--- src/rtl/clock_tamer_pkg.sv ---
// Shared definitions for the GPS clock counter SPI controller: field widths,
// control-bit values and the FSM encodings.
package clock_tamer_pkg;
    localparam int COUNTER_BITS_DEF = 27;
    localparam int COMPARE_BITS_DEF = 28;

    localparam logic CTL_READ   = 1'b1;
    localparam logic CTL_UPDATE = 1'b0;

    typedef enum logic [2:0] {
        ST_IDLE,
        ST_SETUP,
        ST_CLK_HI,
        ST_CLK_LO,
        ST_TERM
    } state_t;

    // TERM is three H-cycle phases: frame enable high, cleanup pulse high, pulse low.
    typedef enum logic [1:0] {
        TERM_SEN,
        TERM_HI,
        TERM_LO
    } term_ph_t;

    typedef enum logic [1:0] {
        FR_NONE,
        FR_READ,
        FR_UPDATE
    } frame_t;
endpackage

--- src/rtl/spi_phase_timer.sv ---
// H-cycle down-counter shared by every timed FSM state; expire is high on the
// last cycle of a phase that began with start.
module spi_phase_timer #(
    parameter int HALF_PERIOD = 8
) (
    input  logic clk,
    input  logic start,
    output logic expire
);
    localparam int W = $clog2(HALF_PERIOD);
    localparam logic [W-1:0] LOAD = W'(HALF_PERIOD - 1);

    logic [W-1:0] cnt_q;

    always_ff @(posedge clk) begin
        if (start) begin
            cnt_q <= LOAD;
        end else if (cnt_q != '0) begin
            cnt_q <= cnt_q - 1'b1;
        end
    end

    assign expire = (cnt_q == '0);
endmodule

--- src/rtl/clock_counter_spi_ctrl.sv ---
// Sequences periodic count reads and host compare-value updates onto the
// single SPI link of the CPLD GPS clock counter.
module clock_counter_spi_ctrl
    import clock_tamer_pkg::*;
#(
    parameter int COUNTER_BITS = COUNTER_BITS_DEF,
    parameter int COMPARE_BITS = COMPARE_BITS_DEF,
    parameter int HALF_PERIOD  = 8,
    parameter int POLL_CYCLES  = 1000000
) (
    input  logic                    clk,
    input  logic                    reset,
    input  logic                    poll_en,
    input  logic                    upd_req,
    input  logic [COMPARE_BITS-1:0] upd_value,
    output logic                    upd_ack,
    output logic                    rd_done,
    output logic                    rd_fresh,
    output logic [COUNTER_BITS-1:0] count_value,
    output logic                    busy,
    output logic                    spi_clk,
    output logic                    spi_sen,
    output logic                    spi_mosi,
    input  logic                    spi_miso
);
    localparam int RXW  = COUNTER_BITS + 1;
    localparam int TXW  = COMPARE_BITS + 1;
    localparam int MAXP = (RXW > TXW) ? RXW : TXW;
    localparam int BW   = $clog2(MAXP + 1);
    localparam int PW   = $clog2(POLL_CYCLES);

    localparam logic [BW-1:0]  RD_PULSES = BW'(RXW);
    localparam logic [BW-1:0]  UP_PULSES = BW'(TXW);
    localparam logic [PW-1:0]  POLL_LAST = PW'(POLL_CYCLES - 1);
    localparam logic [TXW-1:0] TX_READ   = {CTL_READ, {COMPARE_BITS{1'b0}}};

    state_t                  state_q, state_d;
    term_ph_t                ph_q, ph_d;
    frame_t                  frame_q, frame_d;
    logic [BW-1:0]           bit_q, bit_d;
    logic [TXW-1:0]          tx_q, tx_d;
    logic [RXW-1:0]          rx_q, rx_d;
    logic [PW-1:0]           poll_cnt_q, poll_cnt_d;
    logic                    poll_pend_q, poll_pend_d;
    logic                    fresh_q, fresh_d;
    logic [COUNTER_BITS-1:0] count_q, count_d;
    logic                    poll_hit, tmr_start, tmr_expire, last_term;
    logic [BW-1:0]           pulses_need;

    spi_phase_timer #(.HALF_PERIOD(HALF_PERIOD)) u_timer (
        .clk    (clk),
        .start  (tmr_start | reset),
        .expire (tmr_expire)
    );

    assign poll_hit    = poll_en && (poll_cnt_q == POLL_LAST);
    assign pulses_need = (frame_q == FR_READ) ? RD_PULSES : UP_PULSES;

    always_comb begin
        poll_cnt_d = '0;
        if (poll_en && !poll_hit) begin
            poll_cnt_d = poll_cnt_q + 1'b1;
        end
    end

    always_comb begin
        state_d     = state_q;
        ph_d        = ph_q;
        frame_d     = frame_q;
        bit_d       = bit_q;
        tx_d        = tx_q;
        rx_d        = rx_q;
        fresh_d     = fresh_q;
        count_d     = count_q;
        poll_pend_d = poll_pend_q | poll_hit;
        tmr_start   = 1'b0;
        last_term   = 1'b0;
        case (state_q)
            ST_IDLE: begin
                if (upd_req) begin
                    state_d   = ST_SETUP;
                    frame_d   = FR_UPDATE;
                    tx_d      = {CTL_UPDATE, upd_value};
                    bit_d     = '0;
                    tmr_start = 1'b1;
                end else if (poll_pend_q) begin
                    state_d     = ST_SETUP;
                    frame_d     = FR_READ;
                    tx_d        = TX_READ;
                    bit_d       = '0;
                    tmr_start   = 1'b1;
                    poll_pend_d = poll_hit;
                end
            end
            ST_SETUP: begin
                if (tmr_expire) begin
                    state_d   = ST_CLK_HI;
                    rx_d      = {rx_q[RXW-2:0], spi_miso};
                    tmr_start = 1'b1;
                end
            end
            ST_CLK_HI: begin
                if (tmr_expire) begin
                    state_d   = ST_CLK_LO;
                    tx_d      = {tx_q[TXW-2:0], 1'b0};
                    bit_d     = bit_q + 1'b1;
                    tmr_start = 1'b1;
                end
            end
            ST_CLK_LO: begin
                if (tmr_expire) begin
                    tmr_start = 1'b1;
                    if (bit_q == pulses_need) begin
                        state_d = ST_TERM;
                        ph_d    = TERM_SEN;
                        // Results are latched at frame end so they are stable through TERM.
                        if (frame_q == FR_READ) begin
                            fresh_d = rx_q[RXW-1];
                            if (rx_q[RXW-1]) begin
                                count_d = rx_q[COUNTER_BITS-1:0];
                            end
                        end
                    end else begin
                        state_d = ST_CLK_HI;
                        rx_d    = {rx_q[RXW-2:0], spi_miso};
                    end
                end
            end
            ST_TERM: begin
                if (tmr_expire) begin
                    tmr_start = 1'b1;
                    case (ph_q)
                        TERM_SEN: ph_d = TERM_HI;
                        TERM_HI:  ph_d = TERM_LO;
                        default: begin
                            state_d   = ST_IDLE;
                            ph_d      = TERM_SEN;
                            frame_d   = FR_NONE;
                            last_term = 1'b1;
                        end
                    endcase
                end
            end
            default: state_d = ST_TERM;
        endcase
    end

    // Reset forces the cleanup sequence so a frame aborted mid-transfer is closed.
    always_ff @(posedge clk) begin
        if (reset) begin
            state_q     <= ST_TERM;
            ph_q        <= TERM_SEN;
            frame_q     <= FR_NONE;
            bit_q       <= '0;
            tx_q        <= '0;
            poll_cnt_q  <= '0;
            poll_pend_q <= 1'b0;
            fresh_q     <= 1'b0;
            count_q     <= '0;
        end else begin
            state_q     <= state_d;
            ph_q        <= ph_d;
            frame_q     <= frame_d;
            bit_q       <= bit_d;
            tx_q        <= tx_d;
            poll_cnt_q  <= poll_cnt_d;
            poll_pend_q <= poll_pend_d;
            fresh_q     <= fresh_d;
            count_q     <= count_d;
        end
    end

    always_ff @(posedge clk) begin
        rx_q <= rx_d;
    end

    assign rd_done     = last_term && (frame_q == FR_READ) && !reset;
    assign upd_ack     = last_term && (frame_q == FR_UPDATE) && !reset;
    assign rd_fresh    = fresh_q;
    assign count_value = count_q;
    assign busy        = (state_q != ST_IDLE);
    assign spi_sen     = !((state_q == ST_SETUP) || (state_q == ST_CLK_HI) || (state_q == ST_CLK_LO));
    assign spi_clk     = (state_q == ST_CLK_HI) || ((state_q == ST_TERM) && (ph_q == TERM_HI));
    assign spi_mosi    = tx_q[TXW-1];
endmodule
--- config.mk ---
export PLATFORM = ihp-sg13g2
export DESIGN_NAME = clock_counter_spi_ctrl
export DESIGN_NICKNAME = d
export VERILOG_FILES = /design/src/rtl/clock_tamer_pkg.sv /design/src/rtl/spi_phase_timer.sv /design/src/rtl/clock_counter_spi_ctrl.sv
export SDC_FILE = /design/constraint.sdc
export NUM_CORES = 1
export LEC_CHECK = 0
export ABC_AREA = 1
export BUFFER_PORTS_ARGS = -buffer_cell sg13g2_buf_1
export CORE_ASPECT_RATIO = 1.5
export CORE_MARGIN = 20
export CORE_UTILIZATION = 50
export DETAILED_ROUTE_END_ITERATION = 6
export PLACE_DENSITY = 0.82
export RECOVER_POWER = 50
export SLEW_MARGIN = 10
export SYNTH_ARGS = -nofsm -noshare
export SYNTH_HDL_FRONTEND = slang
export SYNTH_SLANG_ARGS = --single-unit
--- constraint.sdc ---
create_clock -name clk -period 1.35 [get_ports clk]
set_clock_uncertainty 0.1 [all_clocks]
set_input_delay 0.135 -clock clk [delete_from_list [all_inputs] [get_ports clk]]
set_output_delay 0.135 -clock clk [all_outputs]
set_load 0.05 [all_outputs]
==> flow_summary_export.csv, run 1 <==
group,metric,value,unit
outcome,status,"finished with violations",
outcome,violations,"fanout limit, setup timing",
timing,slew_viol_final,0,
timing,setup_ws,-340,ps
power,p_sw,0.00165,W
placement,port_buffers,66,
setup_path,end_kind,"flip-flop",
grt,grt_overflow,0,
floorplan,die_w,153,um
timing,period_needed,1690,ps
timing,final_hold_viol_count,0,
power,comb_power_share,0.025,
yosys,synth_top_area_frac,0.615,
yosys,postSynthCellCount,566,
placement,place_ws,-103,ps
drt,vias,6109,
placement,placed_cell_area,11700,um2
yosys,yosysWarnings,1,
floorplan,die_y,210,um
clock_tree,cts-root-buf,"buf_8",
placement,dp_hpwl,14.4,mm
drt,drt-vias-per-instance,6.30,
timing,setup_viol,112,
drt,drtAntennaViolNets,0,
timing,rsz0062_at_grt,"yes",
yosys,ys_ff_latch,121,
power,p_seq_frac,0.480,
yosys,synth.distinct_cells,27,
drt,drcViolationCount,0,
drt,wl_per_cell,30.2,um
cells_and_area,syn_to_final_growth,63.7,%
drt,drtIter0Drc,574,
floorplan,ios,67,
cells_and_area,final_util,0.842,
cells_and_area,diodes,0,
cells_and_area,drive_gt1_frac,0.252,
grt,grt_usage,0.101,
floorplan,die_area,32200,um2
power,ir_worst_vdd,14200,uV
floorplan,rows,44,
floorplan,floorplan.tapcells,0,
clock_tree,cts_tree,"done",
timing,fin_crit_sh,1.25,
yosys,syn_area,9640,um2
timing,drv_fanout,1,
grt,grt_max_degree,17,
power,internal_power,0.00850,W
grt,grt_pass1_vias,5371,
drt,postRouteWirelength,29.3,mm
placement,gp_congestion,0.516,
cells_and_area,nets,997,
floorplan,start_util,0.514,
setup_path,crit_fanout,8,
timing,tns,-20720,ps
clock_tree,cts.sinks,121,
grt,grt_pass1_wl,37.2,mm
job,cap_violations,0,
clock_tree,cts_made_buffers,49,
setup_path,required,1480,ps
clock_tree,path_clk_slew,20,ps
timing,slew_headroom,0.843,
power,leakagePower,367,nW
yosys,synth.area.top_cells,"dfrbpq_1 61%, o21ai_1 8.7%, a21oi_1 7.2%",
yosys,yosysTopAreaCell,"dfrbpq_1",
power,p_sw_frac,0.162,
timing,timing.fmax,592,MHz
hold_path,min_path_type,"input port to flip-flop",
cells_and_area,design_area,15800,um2
clock_tree,h-tree-depth,5,
yosys,avgSynthCellArea,17.0,um2
grt,antenna_found_initial,0,
setup_path,startpoint_type,"flip-flop",
power,p_clk_frac,0.495,
power,power_density,642,nW/um2
clock_tree,clk_path_buf_depth,3,
timing,worstMarginPinSlew,394,ps
floorplan,core-area,18800,um2
setup_path,cp.arrival,1820,ps
yosys,ys_seq_area_frac,0.615,
setup_path,worstSetupPathType,"flip-flop to flip-flop",
drt,drt_pass1_iterations,5,
clock_tree,clk_latency,370,ps
==> power groups by stage <==
| stage | clock (W) | combinational, W | sequential, W |
|---|---|---|---|
| 6_report | 0.00502 | 0.000251 | 0.00487 |
| 5_1_grt | 0.00521 | 0.000272 | 0.00487 |
| 4_1_cts | 0.00493 | 0.000207 | 0.00487 |
| 3_5_place_dp | 0 | 0.000147 | 0.00490 |
| 3_3_place_gp | 0 | 0.000141 | 0.00490 |
| 2_1_floorplan | 0 | 0.0000861 | 0.00490 |
==> worst max-delay path: stages, from the launching register on <==
cell and delay [ps]:
dfrbpq_2 210, buf_8 80, nand4_1 90, nor2_1 150
nand4_1 200, nor3_2 150, and2_2 170, buf_8 110
buf_16 80, o21ai_1 90, a21oi_1 110
==> stage by stage <==
stage	total power [W]	hold slack [ps]	cells
global placement	0.00504	153	810
global route	0.0103	24.6	970
detailed placement	0.00505	168	810
floorplan	0.00499	147	686
CTS	0.0100	10.2	944
finish	0.0101	49.7	970
==> kinds of logic after synthesis <==
| group | count (synthesis) | synth area share |
|---|---|---|
| buffers and inverters | 99 | 0.0632 |
| and+or+nand+nor | 145 | 0.127 |
| other | 1 | 0.000753 |
| xor gates and xnor gates | 1 | 0.00151 |
| DFF | 121 | 0.615 |
| AOI/OAI and AO/OA | 199 | 0.193 |
==> worst paths after layout <==
kind / from / to / slack (ps) / cells past startpoint
max: state_q[1]$_SDFFE_PP0P_ / count_value[11]$_SDFFE_PP0P_ / -340 / 10
min: reset / rd_fresh$_SDFFE_PP0P_ / 50 / 3
max reg2reg: state_q[1]$_SDFFE_PP0P_ / count_value[11]$_SDFFE_PP0P_ / -340 / 10
min reg2reg: rx_q[22]$_DFFE_PP_ / rx_q[22]$_DFFE_PP_ / 190 / 2
==> synthesized netlist by cell type (all sizes together) <==
cell / n
a22oi: 27
a221oi: 1
and2: 4
a21o: 1
nor3: 30
nand3: 4
a21oi: 77
dfrbpq: 121
buf: 32
nor4: 3
tiehi: 1
inv: 67
nand2b: 3
nand2: 51
nor2: 39
nand4: 6
xnor2: 1
nor2b: 5
o21ai: 93
==> per-layer routing <==
layer	up-vias	routed length (um)	track usage
Metal1	2715	-	-
Metal2	2848	15800	0.289
Metal3	539	9780	0.125
Metal4	7	3690	0.0133
Metal5	-	30	0
==> final cells by class <==
type | count | area (um2)
sequential | 121 | 5940
multi-input combinational | 345 | 3510
clock buffer | 50 | 1510
timing repair buffer | 259 | 3490
fill | 521 | 2970
inverter | 67 | 415
clock inverter | 7 | 38.1
tie | 121 | 878
==> flip-flops by register name, indices dropped and copies added (netlist names) <==
register / flops
poll_pend_q: 1
u_timer.cnt_q: 3
state_q: 3
bit_q: 5
ph_q: 2
frame_q: 2
rx_q: 28
count_value: 27
rd_fresh: 1
poll_cnt_q: 20
tx_q: 29
==> layout by cell type (no fill, tap or decap) <==
cell type / Yosys / routed
dfrbpq_1: 121 / 114
nand2_1: 48 / 14
nand2_2: 3 / 37
nand4_1: 6 / 6
nand3_1: 4 / 4
a21oi_2: 0 / 17
nand2b_1: 2 / 2
a21oi_1: 77 / 60
o21ai_1: 93 / 93
buf_4: 1 / 3
inv_4: 0 / 5
inv_2: 1 / 13
nor2_1: 38 / 21
buf_16: 0 / 41
a22oi_1: 27 / 27
buf_8: 0 / 53
nor4_1: 3 / 3
xnor2_1: 1 / 1
a21o_1: 1 / 1
nor2b_1: 4 / 1
a221oi_1: 1 / 1
inv_1: 66 / 56
nor2b_2: 1 / 4
nor2_2: 1 / 18
nor3_1: 26 / 9
dlygate4sd3_1: 0 / 30
and2_2: 0 / 1
tiehi: 1 / 121
dfrbpq_2: 0 / 7
nor3_2: 4 / 21
nand2b_2: 1 / 1
and2_1: 4 / 3
buf_2: 2 / 23
buf_1: 29 / 159
==> repair_timing <==
action | 4_1_cts | 5_1_grt
gates cloned | 0 | 0
endpoints found under the setup margin | 104 | 122
endpoints found under the hold margin | 31 | 0
setup buffers | 50 | 37
resized for setup | 72 | 138
pin swaps | 22 | 33
hold buffers | 30 | 0
No activity file was read; power rests on OpenSTA's default activity.
==> inputs of run 2 (changes only) <==
==> constraint.sdc (replaced) <==
create_clock -name clk -period 1.35 [get_ports clk]
set_clock_uncertainty 0.1 [all_clocks]
set_input_delay 0 -clock clk [delete_from_list [all_inputs] [get_ports clk]]
set_output_delay 0 -clock clk [all_outputs]
set_load 0.05 [all_outputs]
==> run 2 against run 1 <==
Effect of this change: the run still ends with fanout limit, setup timing unresolved; register-to-register slack gained 40 ps; largest cell class unchanged; die area is the same; power shrank 0.84%; sequential power is essentially flat; via count shrank 1.7%; fmax grew 2.3%; hold slack gained 37 ps; clock power shrank 2%; sequential share of layout area grew 1.1 points; routed wire length shrank 5.4%; critical path depth is the same; global-route usage shrank 0.25 points.
==> flow_summary_export.csv, run 2 (synthesis gave the netlist of run 1 again) <==
group,metric,value,unit
outcome,status,"finished with violations",
outcome,violations,"fanout limit, setup timing",
timing,slew_headroom,0.896,
power,p_clk_frac,0.492,
cells_and_area,diodes,0,
clock_tree,clk_latency,370,ps
power,comb_power_share,0.024,
setup_path,worstSetupPathType,"flip-flop to flip-flop",
power,internal_power,0.00849,W
drt,drt-vias-per-instance,6.23,
floorplan,core-area,18800,um2
floorplan,start_util,0.514,
cells_and_area,top_register,"tx_q",
power,power_density,655,nW/um2
cells_and_area,mostFrequentLayoutCells,"154 x buf_1, 121 x tiehi, 110 x dfrbpq_1",
floorplan,die_area,32200,um2
timing,worstMarginPinSlew,260,ps
placement,placed_cell_area,11700,um2
setup_path,cp.arrival,1780,ps
power,power,0.0101,W
power,p_sw,0.00156,W
setup_path,end_kind,"flip-flop",
setup_path,required,1480,ps
cells_and_area,syn_to_final_growth,59.2,%
grt,grt_pass1_vias,5342,
setup_path,ff2ff_path_depth,10,
cells_and_area,final_common_cell,"buf_1",
hold_path,hold_start,"spi_miso",
hold_path,hold_depth,4,
timing,rsz0062_at_grt,"yes",
drt,drtIter0Drc,607,
timing,drv_fanout,1,
cells_and_area,nets,991,
setup_path,r2r_setup_slack,-300,ps
power,leakagePower,381,nW
grt,grt_pass1_wl,36.2,mm
placement,gp_congestion,0.511,
grt,antenna_found_initial,0,
setup_path,crit_fanout,5,
floorplan,rows,44,
drt,drtAntennaViolNets,0,
power,p_sw_frac,0.155,
setup_path,timing.rr.end,"count_value[1]$_SDFFE_PP0P_",
cells_and_area,design_area,15400,um2
cells_and_area,drive_gt1_frac,0.211,
drt,wl_per_cell,28.7,um
timing,slew_viol_final,0,
placement,dp_hpwl,14.0,mm
timing,setup_viol,106,
grt,grt_max_degree,17,
clock_tree,h-tree-depth,5,
grt,grt_usage,0.0989,
cells_and_area,fillers,582,
drt,drcViolationCount,0,
floorplan,ios,67,
timing,final_hold_viol_count,0,
floorplan,die_y,210,um
hold_path,min_path_type,"input port to flip-flop",
power,ir_worst_vdd,13100,uV
clock_tree,cts-root-buf,"buf_8",
timing,setup_ws,-302,ps
cells_and_area,largest_reg_flops,29,
floorplan,die_w,153,um
clock_tree,cts_made_buffers,49,
placement,port_buffers,66,
timing,fin_crit_sh,1.22,
clock_tree,path_clk_slew,30,ps
setup_path,r2r-start,"bit_q[2]$_SDFFE_PP0P_",
clock_tree,cts_tree,"done",
clock_tree,cts.sinks,121,
drt,drt_pass1_iterations,5,
drt,vias,6008,
clock_tree,clk_path_buf_depth,3,
timing,timing.fmax,605,MHz
setup_path,startpoint_type,"flip-flop",
drt,postRouteWirelength,27.7,mm
timing,period_needed,1650,ps
hold_path,whs_endpoint,"rx_q[0]$_DFFE_PP_",
power,p_seq_frac,0.484,
job,cap_violations,0,
grt,grt_overflow,0,
floorplan,floorplan.tapcells,0,
## run 2: changes by cell type in the layout (fill, tap and decap cells not counted), moves of 4 or more
| cell | before | now |
|---|---|---|
| a21oi_1 | 60 | 68 |
| a21oi_2 | 17 | 9 |
| buf_1 | 159 | 154 |
| buf_16 | 41 | 32 |
| buf_8 | 53 | 60 |
| dfrbpq_1 | 114 | 110 |
| dfrbpq_2 | 7 | 11 |
| nand2_1 | 14 | 37 |
| nand2_2 | 37 | 14 |
| nor2_1 | 21 | 26 |
| nor2_2 | 18 | 13 |
| nor3_1 | 9 | 16 |
| nor3_2 | 21 | 14 |
## run 2: cell type report
type	count	area, um2	area share
Multi-Input combinational cell	345	3340	0.217
Tie cell	121	878	0.0572
Clock buffer	50	1510	0.0984
Inverter	67	417	0.0272
Timing Repair Buffer	253	3230	0.210
Sequential cell	121	5950	0.387
Clock inverter	7	38.1	0.00248
## run 2: repair_timing
action,in CTS,in global routing
hold buffers,32,0
setup buffers,39,34
cloned,0,0
setup endpoints to repair,82,116
gates resized for setup,65,98
hold endpoints to repair,62,0
pin swaps,11,38
## run 2: worst max-delay path, stage by stage, from the launching register on
cell and delay (ps):
dfrbpq_1 220, nand2_1 130, nor2_1 130, nand4_1 210, nor3_2 140, and2_2 160, buf_8 90, buf_2 80
buf_8 80, o21ai_1 80, a21oi_1 100
## run 2: layer usage
metal,GRT usage,wire length [um]
Metal2,0.289,14800
Metal3,0.120,9100
Metal4,0.00884,3640
Metal5,0,126
## run 2: how the worst max path moves through the flow
stage                                  start                            to  slack, ps  depth (start not counted)
global route           bit_q[2]$_SDFFE_PP0P_  count_value[26]$_SDFFE_PP0P_       -430                         10
floorplan           poll_cnt_q[1]$_SDFF_PP0_     poll_cnt_q[19]$_SDFF_PP0_       -110                          9
CTS                    bit_q[1]$_SDFFE_PP0P_  count_value[17]$_SDFFE_PP0P_       -160                         11
detailed placement   state_q[0]$_SDFFE_PP0P_  count_value[12]$_SDFFE_PP0P_       -150                         10
global placement     state_q[0]$_SDFFE_PP0P_   count_value[8]$_SDFFE_PP0P_         -5                          9
finish                 bit_q[2]$_SDFFE_PP0P_   count_value[1]$_SDFFE_PP0P_       -300                         10
## run 2: per-stage QoR
stage | setup TNS [ps] | cells | hold WS, ps | worst slack [ps] | utilization
3_5_place_dp | -1190 | 815 | 87.7 | -146 | 0.624
4_1_cts | -3940 | 938 | 72.2 | -156 | 0.770
6_report | -13150 | 964 | 86.3 | -302 | 0.819
5_1_grt | -23110 | 964 | 91.3 | -427 | 0.819
2_1_floorplan | -297 | 686 | 13.9 | -111 | -
3_3_place_gp | -23.6 | 813 | 78.8 | -4.98 | 0.624
## run 2: power groups by stage
stage	sequential, W	clock (W)	combinational (W)
after floorplan	0.00490	0	0.0000861
after global placement	0.00490	0	0.000138
after detailed placement	0.00490	0	0.000142
after CTS	0.00486	0.00492	0.000201
after global routing	0.00486	0.00515	0.000266
final	0.00487	0.00494	0.000245
==> inputs of run 3 (changes only) <==
- CELL_PAD_IN_SITES_DETAIL_PLACEMENT: default -> 1
- CELL_PAD_IN_SITES_GLOBAL_PLACEMENT: default -> 2
- CORE_UTILIZATION: 50 -> 35
- PLACE_DENSITY: 0.82 -> 0.85
- SYNTH_HIERARCHICAL: default -> 1
==> run 3 against run 2 <==
Effect of this change: the run still ends with fanout limit, setup timing unresolved; fmax rose by 3.6%; critical path depth rose by 2; clock power rose by 2%; die area rose by 33%; synthesized cell count rose by 1.6%; utilization fell by 23 points; via count fell by 6.7%; first-iteration DRC count fell by 48%; final cell count rose by 4.7%; area after synthesis rose by 0.11%; non-clock buffer count rose by 37.
==> flow_summary_export.csv, run 3 <==
group,metric,value,unit
drt,drcViolationCount,0,
clock_tree,clk_path_buf_depth,3,
yosys,postSynthCellCount,575,
setup_path,crit_chain,"nand2_2 > nor3_2 > nand4_1 > nor3_2 > nand3_1 > nor3_2 > nand3_1 > buf_2 > nor2_2 > buf_2 > o21ai_1 > nor2_1",
floorplan,die_y,243,um
cells_and_area,multi_input_area,3460,um2
yosys,yosysMostFrequentCell,"dfrbpq_1",
power,ir_worst_vdd,27200,uV
setup_path,path_common_cell,"nor3_2",
cells_and_area,nets,1036,
clock_tree,cts-root-buf,"buf_8",
setup_path,cp.arrival,1730,ps
yosys,ys_ff_latch,121,
yosys,synth-compound-area-share,0.184,
setup_path,r2r_setup_slack,-240,ps
grt,grt_max_degree,17,
yosys,synth.distinct_cells,23,
yosys,synth-xor-area-share,0.00150,
setup_path,required,1490,ps
timing,period_needed,1590,ps
floorplan,die_area,42700,um2
setup_path,ff2ff_path_depth,12,
setup_path,crit_fanout,2,
drt,drt-vias-per-instance,5.55,
clock_tree,clk_latency,360,ps
drt,drtAntennaViolNets,0,
yosys,ys.flop_type,"dfrbpq_1",
placement,dp_hpwl,16.1,mm
yosys,synthMuxAreaShare,0,
grt,antenna_found_initial,0,
setup_path,critical-path-top-delay-family,"simple AND/OR/NAND/NOR gates",
drt,drtIter0Drc,315,
timing,slew_headroom,0.899,
drt,drt_pass1_iterations,4,
clock_tree,cts_made_buffers,49,
outcome,violations,"fanout limit, setup timing",
grt,grt_pass1_wl,39.2,mm
power,power_density,633,nW/um2
timing,setup_ws,-244,ps
hold_path,min_path_type,"input port to flip-flop",
setup_path,r2r-start,"poll_cnt_q[1]$_SDFF_PP0_",
drt,postRouteWirelength,28.0,mm
yosys,synth_common_cells,"121 x dfrbpq_1, 93 x o21ai_1, 71 x inv_1",
setup_path,startpoint_type,"flip-flop",
cells_and_area,top_register,"tx_q",
cells_and_area,design_area,16000,um2
yosys,synth_comb_area_leader,"compound AO/OA/AOI/OAI gates",
outcome,status,"finished with violations",
timing,worstMarginPinSlew,254,ps
setup_path,end_kind,"flip-flop",
cells_and_area,drive_gt1_frac,0.244,
placement,gp_congestion,0.500,
timing,fin_crit_sh,1.18,
clock_tree,h-tree-depth,5,
setup_path,crit_slowest_cell,"dfrbpq_2",
floorplan,rows,53,
timing,slew_viol_final,0,
yosys,yosysWarnings,4,
floorplan,core-area,27100,um2
cells_and_area,diodes,0,
clock_tree,path_clk_slew,20,ps
clock_tree,cts_tree,"done",
floorplan,ios,67,
timing,final_hold_viol_count,0,
cells_and_area,regArea,5940,um2
timing,setup_viol,108,
setup_path,worstSetupPathType,"flip-flop to flip-flop",
yosys,synth.area.top_cells,"dfrbpq_1 61%, o21ai_1 8.7%, a21oi_1 6.5%",
hold_path,hold_start,"spi_miso",
setup_path,critical_path_buf_inv_count,2,
placement,placed_cell_area,12000,um2
cells_and_area,mostFrequentLayoutCells,"177 x buf_1, 121 x tiehi, 113 x dfrbpq_1",
grt,grt_pass1_vias,5543,
power,power,0.0101,W
drt,wl_per_cell,27.7,um
hold_path,whs_endpoint,"rx_q[0]$_DFFE_PP_",
hold_path,hold_depth,4,
yosys,syn_area,9650,um2
clock_tree,cts.sinks,121,
timing,rsz0062_at_grt,"yes",
yosys,synth_simple_gate_area_frac,0.135,
grt,grt_usage,0.0807,
cells_and_area,final_util,0.590,
floorplan,start_util,0.356,
cells_and_area,final_common_cell,"buf_1",
setup_path,cp.depth,12,
setup_path,timing.rr.end,"poll_cnt_q[16]$_SDFF_PP0_",
power,leakagePower,725,nW
yosys,synth_top_area_frac,0.614,
setup_path,critPathMaxStageDelay,190,ps
floorplan,die_w,176,um
timing,drv_fanout,1,
yosys,yosysTopAreaCell,"dfrbpq_1",
cells_and_area,largest_reg_flops,29,
grt,grt_overflow,0,
cells_and_area,fillers,1743,
yosys,ys_seq_area_frac,0.614,
placement,port_buffers,66,
timing,timing.fmax,627,MHz
yosys,avgSynthCellArea,16.8,um2
drt,vias,5603,
floorplan,floorplan.tapcells,0,
job,cap_violations,0,
cells_and_area,syn_to_final_growth,65.9,%
run 3: cell types whose count changed in the layout (fill, tap and decap cells not counted), sizes merged:
cell / change
inv: +4
nor3: +4
nand2: +10
a21oi: -8
and2: -3
nand4: -2
nor2: +6
a221oi: -1
nand3: +1
buf: +37
nor2b: -3
run 3: how the worst max path moves through the flow:
stage                        startpoint  slack, ps                        end
2_1_floorplan  poll_cnt_q[1]$_SDFF_PP0_       -290  poll_cnt_q[19]$_SDFF_PP0_
3_3_place_gp   poll_cnt_q[1]$_SDFF_PP0_       -140  poll_cnt_q[17]$_SDFF_PP0_
3_5_place_dp   poll_cnt_q[1]$_SDFF_PP0_       -220  poll_cnt_q[16]$_SDFF_PP0_
4_1_cts        poll_cnt_q[1]$_SDFF_PP0_       -190  poll_cnt_q[16]$_SDFF_PP0_
5_1_grt        poll_cnt_q[1]$_SDFF_PP0_       -350  poll_cnt_q[19]$_SDFF_PP0_
6_report       poll_cnt_q[1]$_SDFF_PP0_       -240  poll_cnt_q[16]$_SDFF_PP0_
run 3: area by class of cell:
| class | count | share of cell area |
|---|---|---|
| multi-input combinational | 349 | 0.216 |
| clock inverter | 7 | 0.00238 |
| tie | 121 | 0.0548 |
| sequential | 121 | 0.371 |
| timing repair buffer | 290 | 0.233 |
| clock buffer | 50 | 0.0944 |
| inverter | 71 | 0.0279 |
run 3: what timing repair did:
item,4_1_cts,5_1_grt
pin swaps,30,41
hold buffers,32,0
setup endpoints to repair,97,117
gates resized for setup,90,122
endpoints found under the hold margin,66,0
setup buffers,41,49
run 3: metrics by stage:
| stage | instances | hold WS, ps | setup TNS [ps] | setup slack (ps) |
|---|---|---|---|---|
| CTS | 987 | 78.6 | -2330 | -189 |
| global placement | 858 | 91.9 | -5300 | -145 |
| floorplan | 694 | 14.1 | -1180 | -291 |
| detailed placement | 859 | 84.9 | -9690 | -224 |
| global route | 1009 | 74.4 | -23350 | -354 |
| finish | 1009 | 88.9 | -9780 | -244 |
run 3: worst min-delay path, cell delays in order:
cell and delay [ps]:
dlygate4sd3_1 350, buf_1 70, nor2_1 30, a21oi_1 40
run 3: cells by family after synthesis:
logic type	count (synthesis)
AOI/OAI and AO/OA	190
xor gates and xnor gates	1
buffers and inverters	103
DFF	121
other	2
and+or+nand+nor	158
run 3: power by group:
part	internal (W)	total (W)	switching (W)
clock network	0.00353	0.00502	0.00149
logic	0.000107	0.000257	0.000150
registers	0.00486	0.00487	0.00000486
total	0.00850	0.0101	0.00164
run 3: per-layer routing:
| layer | wire length [um] | vias to the layer above | GRT usage |
|---|---|---|---|
| Metal5 | 54 | - | 0 |
| Metal4 | 1960 | 9 | 0.00139 |
| Metal2 | 17200 | 2616 | 0.249 |
| Metal1 | - | 2792 | - |
| Metal3 | 8730 | 186 | 0.0931 |
